`src/rtl/fila_leitor.sv`:
```
// rtl/fila_leitor.sv - consumer for the fila queue: pops one word, holds it on a valid/ready output.
module fila_leitor #(
   parameter int DATA_WIDTH  = 8,
   parameter int HOLD_CYCLES = 4
) (
   input  logic                  clock_10KHz,
   input  logic                  reset,
   input  logic                  enable_in,
   input  logic [7:0]            len_in,
   input  logic [DATA_WIDTH-1:0] data_in,
   input  logic                  ready_in,
   output logic                  dequeue_out,
   output logic [DATA_WIDTH-1:0] data_out,
   output logic                  valid_out,
   output logic [7:0]            count_out
);

   typedef enum logic [1:0] {IDLE, POP, CAPTURE, PRESENT} state_t;

   localparam logic [7:0] HOLD_MAX = 8'(HOLD_CYCLES - 1);

   state_t                state_q, state_d;
   logic [DATA_WIDTH-1:0] data_q, data_d;
   logic [7:0]            hold_q, hold_d;
   logic [7:0]            count_q, count_d;
   logic                  dequeue_q, dequeue_d;
   logic                  valid_q, valid_d;

   always_comb begin
      state_d = state_q;
      data_d  = data_q;
      hold_d  = hold_q;
      count_d = count_q;
      case (state_q)
         IDLE: begin
            if (enable_in && (len_in != 8'd0)) state_d = POP;
         end
         POP: state_d = CAPTURE;
         CAPTURE: begin
            // fila presents the popped word during this cycle
            data_d  = data_in;
            hold_d  = 8'd0;
            state_d = PRESENT;
         end
         PRESENT: begin
            if (ready_in && (hold_q == HOLD_MAX)) begin
               count_d = count_q + 8'd1;
               state_d = IDLE;
            end else if (hold_q != HOLD_MAX) begin
               hold_d = hold_q + 8'd1;
            end
         end
         default: state_d = IDLE;
      endcase
      dequeue_d = (state_d == POP);
      valid_d   = (state_d == PRESENT);
   end

   always_ff @(posedge clock_10KHz) begin
      if (reset) begin
         state_q   <= IDLE;
         data_q    <= '0;
         hold_q    <= 8'd0;
         count_q   <= 8'd0;
         dequeue_q <= 1'b0;
         valid_q   <= 1'b0;
      end else begin
         state_q   <= state_d;
         data_q    <= data_d;
         hold_q    <= hold_d;
         count_q   <= count_d;
         dequeue_q <= dequeue_d;
         valid_q   <= valid_d;
      end
   end

   assign dequeue_out = dequeue_q;
   assign valid_out   = valid_q;
   assign data_out    = data_q;
   assign count_out   = count_q;

endmodule

```
`config.mk`:
```
export PLATFORM = ihp-sg13g2
export DESIGN_NAME = fila_leitor
export DESIGN_NICKNAME = d
export VERILOG_FILES = /design/src/rtl/fila_leitor.sv
export SDC_FILE = /design/constraint.sdc
export NUM_CORES = 1
export LEC_CHECK = 0
export ABC_CLOCK_PERIOD_IN_PS = 1900
export BUFFER_PORTS_ARGS = -buffer_cell sg13g2_buf_2
export CAP_MARGIN = 25
export CORE_ASPECT_RATIO = 1.25
export CORE_UTILIZATION = 30
export DETAILED_ROUTE_END_ITERATION = 7
export GPL_TIMING_DRIVEN = 0
export PLACE_DENSITY = 0.47
export SYNTH_ARGS = -nofsm -noshare
export SYNTH_HDL_FRONTEND = slang
export SYNTH_SLANG_ARGS = --single-unit
```
`constraint.sdc`:
```
create_clock -name clock_10KHz -period 1.9 [get_ports clock_10KHz]
set_input_delay 0.285 -clock clock_10KHz [delete_from_list [all_inputs] [get_ports clock_10KHz]]
set_output_delay 0.285 -clock clock_10KHz [all_outputs]
set_load 0.05 [all_outputs]
```
==> results of run 1 <==
## power breakdown
part	internal (mW)	total [mW]	switching (mW)
Clock	0.0974	0.216	0.118
Combinational	0.0333	0.101	0.0674
Sequential	0.822	0.831	0.00859
## synthesized netlist by cell type
master	instances
sg13g2_buf_1	4
sg13g2_a21oi_1	15
sg13g2_nand3b_1	3
sg13g2_nand2_1	23
sg13g2_xnor2_1	3
sg13g2_or4_2	1
sg13g2_and2_1	1
sg13g2_mux2_1	4
sg13g2_nor3_1	4
sg13g2_o21ai_1	3
sg13g2_inv_1	2
sg13g2_nor4_2	2
sg13g2_and4_1	1
sg13g2_nand2b_1	4
sg13g2_nor3_2	1
sg13g2_and3_1	3
sg13g2_buf_4	1
sg13g2_tiehi	1
sg13g2_nor4_1	2
sg13g2_nor2_1	15
sg13g2_nor2b_1	5
sg13g2_nand4_1	4
sg13g2_a21o_1	1
sg13g2_xor2_1	3
sg13g2_nand3_1	3
sg13g2_or2_1	1
sg13g2_dfrbpq_1	28
sg13g2_or3_1	3
## flip-flops by register name, indices dropped and copies added (netlist names)
| register | cells |
|---|---|
| count_out | 8 |
| state_q | 2 |
| valid_out | 1 |
| hold_q | 8 |
| dequeue_out | 1 |
| data_out | 8 |
## per-layer routing
metal / wire [µm] / share of wire / vias up / global-route usage
Metal1: - / - / 626 / -
Metal2: 2828 / 0.60 / 474 / 0.1183
Metal3: 1800 / 0.38 / 16 / 0.06103
Metal4: 48 / 0.010 / 0 / 0
Metal5: 0 / 0 / - / 0
## worst max-delay path: cells and delay by family, from the launching register on
family / cells / cell delay [ns]
flops: 1 / 0.20
buf+inv: 4 / 0.51
simple gates: 3 / 0.47
## through the flow
step / total power [mW] / setup WS (ns) / instance area (µm²) / utilization
3_3_place_gp: 0.9379 / 0.6894 / 3010 / 0.3798
5_1_grt: 1.193 / 0.4462 / 3112 / 0.3926
3_5_place_dp: 0.9440 / 0.5848 / 3039 / 0.3835
2_1_floorplan: 0.9018 / 0.7522 / 2674 / -
4_1_cts: 1.160 / 0.5637 / 3112 / 0.3926
6_report: 1.147 / 0.5914 / 3112 / 0.3926
## cell families after synthesis
family          after synthesis  synth area share
other cells                   1          0.002928
simple gates                 76            0.2862
flops                        28            0.5534
mux                           4           0.02928
xor+xnor                      6           0.03514
compound gates               19           0.07101
buf+inv                       7           0.02196
## area by class of cell
| cell class | instances | area (µm²) |
|---|---|---|
| fill | 515 | 4814 |
| buffer | 5 | 43.55 |
| inverter | 2 | 10.89 |
| clock buffer | 5 | 72.58 |
| multi-input combinational | 105 | 1045 |
| sequential | 28 | 1372 |
| tie | 28 | 203.2 |
| timing repair buffer | 41 | 364.7 |
## worst max path at each step
stage,depth (start not counted),to,slack (ns)
2_1_floorplan,5,count_out[4]$_SDFFE_PP0P_,0.75
3_3_place_gp,5,count_out[4]$_SDFFE_PP0P_,0.69
3_5_place_dp,7,hold_q[1]$_SDFFE_PP0P_,0.58
4_1_cts,7,hold_q[1]$_SDFFE_PP0P_,0.56
5_1_grt,7,hold_q[1]$_SDFFE_PP0P_,0.45
6_report,7,hold_q[1]$_SDFFE_PP0P_,0.59
==> metrics.json, run 1 <==
{
  "global_route": {
    "grt_pass1_vias": 1114,
    "grt_antenna_before_repair": 0,
    "grt_util_all_layers": 0.04258,
    "grt_pass1_wl_mm": 7.336,
    "grt_start_max_net_pins": 9,
    "grt_total_ovfl": 0
  },
  "placed_design": {
    "place.detailed.instances": 209,
    "hpwl_mm": 3.809,
    "place.gp.congestion": 0.4944,
    "io_buffer_count": 37
  },
  "logic_synthesis": {
    "area_of_the_mapped_netlist_um2": 2478,
    "syn_inst": 141,
    "seq_area_frac_synth": 0.5534,
    "synth_cell_types": 28,
    "synthesized_flop_and_latch_total": 28,
    "yosys-top-cells-area": "sg13g2_dfrbpq_1 (55%), sg13g2_nand2_1 (6.7%), sg13g2_a21oi_1 (5.5%)",
    "synth-warning-count": 1,
    "syn_area_per_cell_um2": 17.58,
    "yosysTopAreaCellShare": 0.5534,
    "synth.largest_area_cell": "sg13g2_dfrbpq_1"
  },
  "worst_setup_path": {
    "crit_path_cell_trace": "buf_1 > buf_1 > nand2b_1 > buf_1 > buf_1 > nand2b_1 > nor3_1",
    "crit_path_start": "state_q[1]$_SDFF_PP0_",
    "reg2reg_slack_ns": 0.59,
    "crit_fanout": 8,
    "worst_r2r_startpoint": "state_q[1]$_SDFF_PP0_",
    "startpoint_type": "register",
    "worst_path_largest_cell_delay_ns": 0.27,
    "worstSetupEndpointType": "register",
    "critPathMostFrequentCell": "sg13g2_buf_1",
    "required_ns": 1.96,
    "critPathSlowestCell": "sg13g2_nand2b_1",
    "worst_r2r_path_depth": 7,
    "worstSetupPathType": "register to register",
    "wp_data_arrival_ns": 1.37,
    "crit-reg2reg-capture": "hold_q[1]$_SDFFE_PP0P_"
  },
  "outcome": {
    "status": "finished, final reports clean"
  },
  "final_layout": {
    "diodes": 0,
    "final_layout_size_suffix_gt1_frac": 0.2196,
    "nets": 236,
    "layout-area-overhead-vs-synth_pct": 25.55,
    "mostFrequentLayoutCell": "sg13g2_buf_2",
    "layout.cells.non_filler": 214,
    "final_cell_mix": "sg13g2_buf_2 (37), sg13g2_dfrbpq_1 (28), sg13g2_tiehi (28), sg13g2_nand2_1 (23)"
  },
  "clock_network": {
    "worst_setup_hold_path_clk_slew_ns": 0.05,
    "h-tree-depth": 2,
    "cts-root-buf": "sg13g2_buf_4",
    "cts_inserted_buffers": 5,
    "clock_path_buffers": 2,
    "clock_latency_ns": 0.20,
    "cts_sinks": 28,
    "ctsResizeCount": 0,
    "tritoncts": "done",
    "hold_buffers": 0,
    "count_of_buffers_added_by_post_cts_timing_repair_for_setup": 0
  },
  "die": {
    "fp-row-count": 26,
    "dieWidth_um": 116.3,
    "core_area_um2": 7925,
    "tap_cells": 0,
    "io_pins": 38,
    "fp.dieH_um": 136.6,
    "initial_utilization": 0.3127,
    "die_area_um2": 15890
  },
  "timing": {
    "fin_tns_setup_ns": 0,
    "max_clock_freq_mhz": 764.2,
    "number_of_max_fanout_violations_in_the_final_report": 0,
    "timing.final.crit_share": 0.6887,
    "fin_skew_ns": 0.001896,
    "max_slew_margin": 0.8504,
    "timing.final.max_slew_violations": 0,
    "setup_repair_after_global_routing_missed_its_margin": "no",
    "report.final.hold_viol_count": 0,
    "setup_violations": 0,
    "final.min_clock_period_ns": 1.309,
    "tightestPinTransition_ns": 0.3751,
    "fin_worst_hold_slack_ns": 0.2570
  },
  "hold_path": {
    "worstHoldStart": "data_in[4]",
    "whs_path_depth": 3,
    "whs_endpoint": "data_out[4]$_SDFFE_PP0P_",
    "worstHoldPathType": "primary input to register"
  },
  "power_and_ir_drop": {
    "power.density_cell_area_nw_per_um2": 368.7,
    "power_leakage_nw": 309.4,
    "peakVddDrop_mv": 3.373
  },
  "drt": {
    "route.final.wire_length_mm": 4.677,
    "route.antenna.remaining_nets": 0,
    "drtPass1Iterations": 4,
    "drt_iter0_markers": 44,
    "detail_route.drc_violations": 0,
    "detailroute.via_count": 1116,
    "post_drt_via_cell_ratio": 5.215,
    "post_drt_wl_per_cell_um": 21.86
  },
  "job": {
    "timing.max_cap.violations": 0
  }
}
Power figures use the tool's default switching activity.
==> run 2, diff against run 1 <==
--- a/config.mk
+++ b/config.mk
@@ -5,14 +5,14 @@
 export SDC_FILE = /design/constraint.sdc
 export NUM_CORES = 1
 export LEC_CHECK = 0
-export ABC_CLOCK_PERIOD_IN_PS = 1900
+export ABC_CLOCK_PERIOD_IN_PS = 1100
 export BUFFER_PORTS_ARGS = -buffer_cell sg13g2_buf_2
 export CAP_MARGIN = 25
 export CORE_ASPECT_RATIO = 1.25
 export CORE_UTILIZATION = 30
 export DETAILED_ROUTE_END_ITERATION = 7
 export GPL_TIMING_DRIVEN = 0
-export PLACE_DENSITY = 0.47
+export PLACE_DENSITY = 0.49
 export SYNTH_ARGS = -nofsm -noshare
 export SYNTH_HDL_FRONTEND = slang
 export SYNTH_SLANG_ARGS = --single-unit
==> constraint.sdc (replaced) <==
create_clock -name clock_10KHz -period 1.1 [get_ports clock_10KHz]
set_input_delay 0.165 -clock clock_10KHz [delete_from_list [all_inputs] [get_ports clock_10KHz]]
set_output_delay 0.165 -clock clock_10KHz [all_outputs]
set_load 0.05 [all_outputs]
==> run 2 against run 1 <==
  * The flow now finishes with violations (negative setup slack)
  * Count of clock-buffer cells in the layout is 3 higher
  * Sequential cell count unchanged
  * Non-clock buffer count rose by 15
  * Global-route usage rose by 0.25 points
  * Sequential share of layout area is 2.8 points lower
  * Wire length is 5.6% higher
  * First-iteration DRC count rose by 43%
  * Hold slack worse by 0.12 ns
  * Critical path depth is 1 lower
  * Clock skew grew 0.0064 ns
  * Highest routed layer unchanged
==> metrics.json, run 2 (synthesis results as in run 1) <==
{
  "outcome": {
    "status": "finished with violations",
    "violations": "negative setup slack"
  },
  "timing": {
    "max_slew_margin": 0.9037,
    "setup_repair_after_global_routing_missed_its_margin": "yes",
    "report.final.hold_viol_count": 0,
    "number_of_max_fanout_violations_in_the_final_report": 0,
    "max_clock_freq_mhz": 901.4,
    "timing.final.crit_share": 1.009,
    "tightestPinTransition_ns": 0.2416,
    "timing.final.max_slew_violations": 0,
    "final.min_clock_period_ns": 1.109,
    "setup_violations": 2,
    "postLayoutSetupSlackWorst_ns": -0.009441,
    "fin_skew_ns": 0.008264
  },
  "global_route": {
    "grt_start_max_net_pins": 9,
    "grt_antenna_before_repair": 0,
    "metal3_track_usage_gr": 0.06126,
    "grt_total_ovfl": 0,
    "gr-usage-metal2": 0.1302,
    "grt_pass1_vias": 1149,
    "globalRoutemetal4Util": 0,
    "grt_util_all_layers": 0.04511,
    "grt_pass1_wl_mm": 7.624,
    "globalRoute.busiestLayer": "Metal2"
  },
  "drt": {
    "route.final.wire_length_mm": 4.937,
    "post_drt_via_cell_ratio": 4.970,
    "drt_iter0_markers": 63,
    "route.antenna.remaining_nets": 0,
    "post_drt_wl_per_cell_um": 21.28,
    "detailroute.via_count": 1153,
    "drtPass1Iterations": 4,
    "detail_route.drc_violations": 0
  },
  "clock_network": {
    "worst_setup_hold_path_clk_slew_ns": 0.05,
    "cts_inserted_buffers": 5,
    "hold_buffers": 0,
    "clock_path_buffers": 2,
    "clock_latency_ns": 0.20,
    "cts-root-buf": "sg13g2_buf_4",
    "h-tree-depth": 2,
    "cts_sinks": 28,
    "tritoncts": "done"
  },
  "placed_design": {
    "preCtsSetupSlack_ns": -0.2172,
    "hpwl_mm": 3.797,
    "io_buffer_count": 37,
    "place.gp.congestion": 0.4975
  },
  "final_layout": {
    "mostFrequentLayoutCell": "sg13g2_buf_2",
    "nets": 251,
    "diodes": 0,
    "final_cell_mix": "sg13g2_buf_2 (41), sg13g2_tiehi (28), sg13g2_dfrbpq_1 (22), sg13g2_nand2_1 (21), sg13g2_buf_1 (19)",
    "layout-area-overhead-vs-synth_pct": 34.99,
    "final_layout_size_suffix_gt1_frac": 0.2974,
    "sequential_cell_area_um2": 1383,
    "combined_area_of_the_multi_input_logic_cells_um2": 1090,
    "n_fill_cell": 517
  },
  "worst_setup_path": {
    "worst_path_largest_cell_delay_ns": 0.26,
    "top_cell_family_by_delay_on_the_critical_path": "simple AND/OR/NAND/NOR gates",
    "worstSetupPathType": "register to register",
    "wp_data_arrival_ns": 1.19,
    "crit_buf_inv": 2,
    "worstSetupEndpointType": "register",
    "critPathSlowestCell": "sg13g2_or4_2",
    "crit_path_cell_trace": "or4_2 > buf_1 > nor3_2 > buf_2 > a21oi_2 > or2_1",
    "crit_fanout": 5,
    "startpoint_type": "register",
    "required_ns": 1.18,
    "reg2reg_slack_ns": -0.009
  },
  "hold_path": {
    "worstHoldPathType": "primary input to register"
  },
  "die": {
    "dieWidth_um": 116.3,
    "tap_cells": 0,
    "core_area_um2": 7925,
    "fp-row-count": 26,
    "fp.dieH_um": 136.6,
    "initial_utilization": 0.3127,
    "io_pins": 38,
    "die_area_um2": 15890
  },
  "job": {
    "timing.max_cap.violations": 0
  },
  "power_and_ir_drop": {
    "power.density_cell_area_nw_per_um2": 612.2,
    "fin_total_pwr_mw": 2.048,
    "power_leakage_nw": 295.3,
    "peakVddDrop_mv": 4.348
  }
}
run 2: cell types whose count changed in the layout (fill, tap and decap cells not counted), moves of 2 or more:
cell / previous run / this run
sg13g2_dfrbpq_2: 0 / 6
sg13g2_nand2_1: 23 / 21
sg13g2_nor3_1: 4 / 2
sg13g2_buf_2: 37 / 41
sg13g2_nor3_2: 1 / 3
sg13g2_buf_1: 8 / 19
sg13g2_dfrbpq_1: 28 / 22
sg13g2_nand2_2: 0 / 2
sg13g2_buf_8: 0 / 2
sg13g2_a21oi_1: 15 / 12
sg13g2_a21oi_2: 0 / 3
run 2: worst paths after layout:
| kind | from | endpoint | cells after the start |
|---|---|---|---|
| hold / removal | data_in[1] | data_out[1]$_SDFFE_PP0P_ | 3 |
| setup reg to reg | hold_q[6]$_SDFFE_PP0P_ | state_q[0]$_SDFF_PP0_ | 6 |
| setup / recovery | hold_q[6]$_SDFFE_PP0P_ | state_q[0]$_SDFF_PP0_ | 6 |
| hold reg to reg | data_out[1]$_SDFFE_PP0P_ | data_out[1]$_SDFFE_PP0P_ | 2 |
run 2: worst register-to-register path: stages, from the launching register on:
cell and delay (ns):
sg13g2_dfrbpq_2 0.19, sg13g2_or4_2 0.26, sg13g2_buf_1 0.08, sg13g2_nor3_2 0.15, sg13g2_buf_2 0.14, sg13g2_a21oi_2 0.06, sg13g2_or2_1 0.12
run 2: through the flow:
step                      cells    TNS, ns  utilization  area, µm²  hold slack (ns)
after floorplan             168          0            -       2676           0.2472
after global placement      205    -0.1689       0.3800       3012           0.2862
final                       232  -0.009879       0.4222       3346           0.1358
after detailed placement    209     -2.066       0.3837       3041           0.2897
after global routing        232    -0.4127       0.4222       3346           0.1244
after CTS                   230   -0.07195       0.4158       3295           0.1248
run 2: final cells by class:
type	instances	share of cell area
buffer	3	0.007050
timing repair buffer	58	0.1616
sequential	28	0.4132
inverter	2	0.003254
clock buffer	8	0.02820
tie	28	0.06074
multi-input combinational	105	0.3259
run 2: layer usage:
metal	part of all wire	routed length, µm
Metal2	0.63	3090
Metal5	0	0
Metal4	0.0038	19
Metal3	0.37	1826
run 2: where the power goes:
group	switching [mW]	internal [mW]
Clock	0.221	0.199
Sequential	0.0154	1.42
Combinational	0.120	0.0714
run 2: repair_timing:
item | CTS | global route
pin swaps | 7 | 11
setup buffers | 13 | 4
resized for setup | 11 | 11
endpoints found under the setup margin | 22 | 19
==> run 3, diff against run 2 <==
--- a/config.mk
+++ b/config.mk
@@ -12,7 +12,7 @@
 export CORE_UTILIZATION = 30
 export DETAILED_ROUTE_END_ITERATION = 7
 export GPL_TIMING_DRIVEN = 0
-export PLACE_DENSITY = 0.49
+export PLACE_DENSITY = 0.53
 export SYNTH_ARGS = -nofsm -noshare
 export SYNTH_HDL_FRONTEND = slang
 export SYNTH_SLANG_ARGS = --single-unit
==> run 3 against run 2 <==
  * The flow still finishes with violations (negative setup slack)
  * Count of clock-buffer cells in the layout did not move
  * Non-clock buffer count decreased by 2
  * Fmax down 1.9%
  * Hold slack worse by 0.0027 ns
  * Via count is 2.1% lower
  * Cell count fell by 0.86%
  * Register-to-register slack worse by 0.02 ns
  * Sequential power barely moved
  * Critical path type unchanged
  * Largest cell class unchanged
  * Highest routed layer unchanged
==> metrics.json, run 3 (synthesis results as in run 1) <==
{
  "global_route": {
    "grt_pass1_vias": 1153,
    "grt_total_ovfl": 0,
    "grt_util_all_layers": 0.04225,
    "grt_start_max_net_pins": 9,
    "grt_antenna_before_repair": 0,
    "grt_pass1_wl_mm": 7.300
  },
  "drt": {
    "route.antenna.remaining_nets": 0,
    "drt_iter0_markers": 39,
    "post_drt_wl_per_cell_um": 20.87,
    "detail_route.drc_violations": 0,
    "post_drt_via_cell_ratio": 4.909,
    "route.final.wire_length_mm": 4.800,
    "detailroute.via_count": 1129,
    "drtPass1Iterations": 3
  },
  "worst_setup_path": {
    "worst_r2r_path_depth": 5,
    "required_ns": 1.18,
    "wp_data_arrival_ns": 1.21,
    "reg2reg_slack_ns": -0.03,
    "worstSetupEndpointType": "register",
    "crit_fanout": 4,
    "worst_r2r_startpoint": "hold_q[4]$_SDFFE_PP0P_",
    "worstSetupPathType": "register to register",
    "crit-reg2reg-capture": "count_out[1]$_SDFFE_PP0P_",
    "startpoint_type": "register"
  },
  "final_layout": {
    "final_layout_size_suffix_gt1_frac": 0.2696,
    "layout-area-overhead-vs-synth_pct": 33.09,
    "combined_area_of_the_multi_input_logic_cells_um2": 1074,
    "finalInstanceArea_um2": 3299,
    "layout.cells.non_filler": 230,
    "mostFrequentLayoutCell": "sg13g2_buf_2",
    "utilization": 0.4162,
    "final_cell_mix": "sg13g2_buf_2 (38), sg13g2_tiehi (28), sg13g2_dfrbpq_1 (23), sg13g2_nand2_1 (21), sg13g2_buf_1 (20)",
    "n_fill_cell": 512,
    "diodes": 0,
    "nets": 249,
    "sequential_cell_area_um2": 1381
  },
  "hold_path": {
    "worstHoldStart": "ready_in",
    "whs_path_depth": 2,
    "whs_endpoint": "valid_out$_SDFF_PP0_",
    "worstHoldPathType": "primary input to register"
  },
  "die": {
    "dieWidth_um": 116.3,
    "initial_utilization": 0.3127,
    "core_area_um2": 7925,
    "die_area_um2": 15890,
    "tap_cells": 0,
    "fp-row-count": 26,
    "io_pins": 38,
    "fp.dieH_um": 136.6
  },
  "power_and_ir_drop": {
    "clkPwrFrac": 0.205,
    "power.density_cell_area_nw_per_um2": 618.2,
    "power_leakage_nw": 299.2,
    "peakVddDrop_mv": 4.304,
    "p_int_mw": 1.687,
    "p_sw_frac": 0.1726,
    "switching_power_uw": 352.0,
    "seq_power_share": 0.703,
    "comb_power_share": 0.092
  },
  "timing": {
    "report.final.hold_viol_count": 0,
    "postLayoutSetupSlackWorst_ns": -0.03119,
    "timing.final.crit_share": 1.028,
    "number_of_max_fanout_violations_in_the_final_report": 0,
    "timing.final.max_slew_violations": 0,
    "tightestPinTransition_ns": 0.2282,
    "max_slew_margin": 0.9090,
    "setup_violations": 2,
    "final.min_clock_period_ns": 1.131,
    "setup_repair_after_global_routing_missed_its_margin": "yes",
    "fin_skew_ns": 0.004174,
    "max_clock_freq_mhz": 884.0,
    "fin_worst_hold_slack_ns": 0.1331
  },
  "clock_network": {
    "clock_latency_ns": 0.20,
    "h-tree-depth": 2,
    "cts_inserted_buffers": 5,
    "tritoncts": "done",
    "hold_buffers": 0,
    "worst_setup_hold_path_clk_slew_ns": 0.05,
    "cts-root-buf": "sg13g2_buf_4",
    "clock_path_buffers": 2,
    "cts_sinks": 28
  },
  "outcome": {
    "status": "finished with violations",
    "violations": "negative setup slack"
  },
  "placed_design": {
    "place.detailed.instances": 209,
    "hpwl_mm": 3.627,
    "placedInstanceArea_um2": 3041,
    "place.gp.congestion": 0.5565,
    "io_buffer_count": 37
  },
  "job": {
    "timing.max_cap.violations": 0
  }
}
## run 3: how the worst max path moves through the flow
stage                               from                         to
4_1_cts           hold_q[5]$_SDFFE_PP0P_  count_out[4]$_SDFFE_PP0P_
3_5_place_dp       state_q[1]$_SDFF_PP0_     hold_q[1]$_SDFFE_PP0P_
2_1_floorplan  count_out[1]$_SDFFE_PP0P_  count_out[7]$_SDFFE_PP0P_
3_3_place_gp       state_q[1]$_SDFF_PP0_     hold_q[1]$_SDFFE_PP0P_
5_1_grt           hold_q[6]$_SDFFE_PP0P_  count_out[1]$_SDFFE_PP0P_
6_report          hold_q[4]$_SDFFE_PP0P_  count_out[1]$_SDFFE_PP0P_
## run 3: repair_timing
item | CTS | global route
gates resized for setup | 8 | 7
pin swaps | 3 | 7
setup buffers | 5 | 8
endpoints found under the setup margin | 17 | 24
## run 3: worst max-delay path: stages, from the launching register on
cell             delay, ns
sg13g2_dfrbpq_2       0.21
sg13g2_or4_2          0.26
sg13g2_buf_1          0.10
sg13g2_nor4_2         0.23
sg13g2_a21o_1         0.16
sg13g2_a21oi_1        0.06
## run 3: metal layers
| layer | vias up | routed length (µm) | global-route usage |
|---|---|---|---|
| Metal1 | 658 | - | - |
| Metal2 | 465 | 2845 | 0.1137 |
| Metal3 | 6 | 1908 | 0.06325 |
| Metal4 | 0 | 46 | 0 |
| Metal5 | - | 0 | 0 |
## run 3: cell type report
class                           instances  area share
Sequential cell                        28      0.4186
Buffer                                  5     0.01595
Multi-Input combinational cell        105      0.3256
Clock buffer                            8     0.02860
Inverter                                2    0.003300
Timing Repair Buffer                   54      0.1463
Tie cell                               28     0.06161
## run 3: power groups by stage
stage / registers [mW] / clock network (mW) / logic, mW
detailed placement: 1.45 / 0 / 0.174
global route: 1.43 / 0.480 / 0.209
CTS: 1.43 / 0.443 / 0.181
global placement: 1.45 / 0 / 0.170
finish: 1.43 / 0.417 / 0.187
floorplan: 1.49 / 0 / 0.0676
## run 3: through the flow
step                setup slack, ns  power, mW  setup TNS [ns]
global route               -0.09600      2.122         -0.5026
CTS                        -0.03041      2.057        -0.03918
floorplan                 0.0003926      1.558               0
detailed placement          -0.1924      1.629          -1.589
global placement           -0.09889      1.624         -0.3900
finish                     -0.03119      2.039        -0.05777
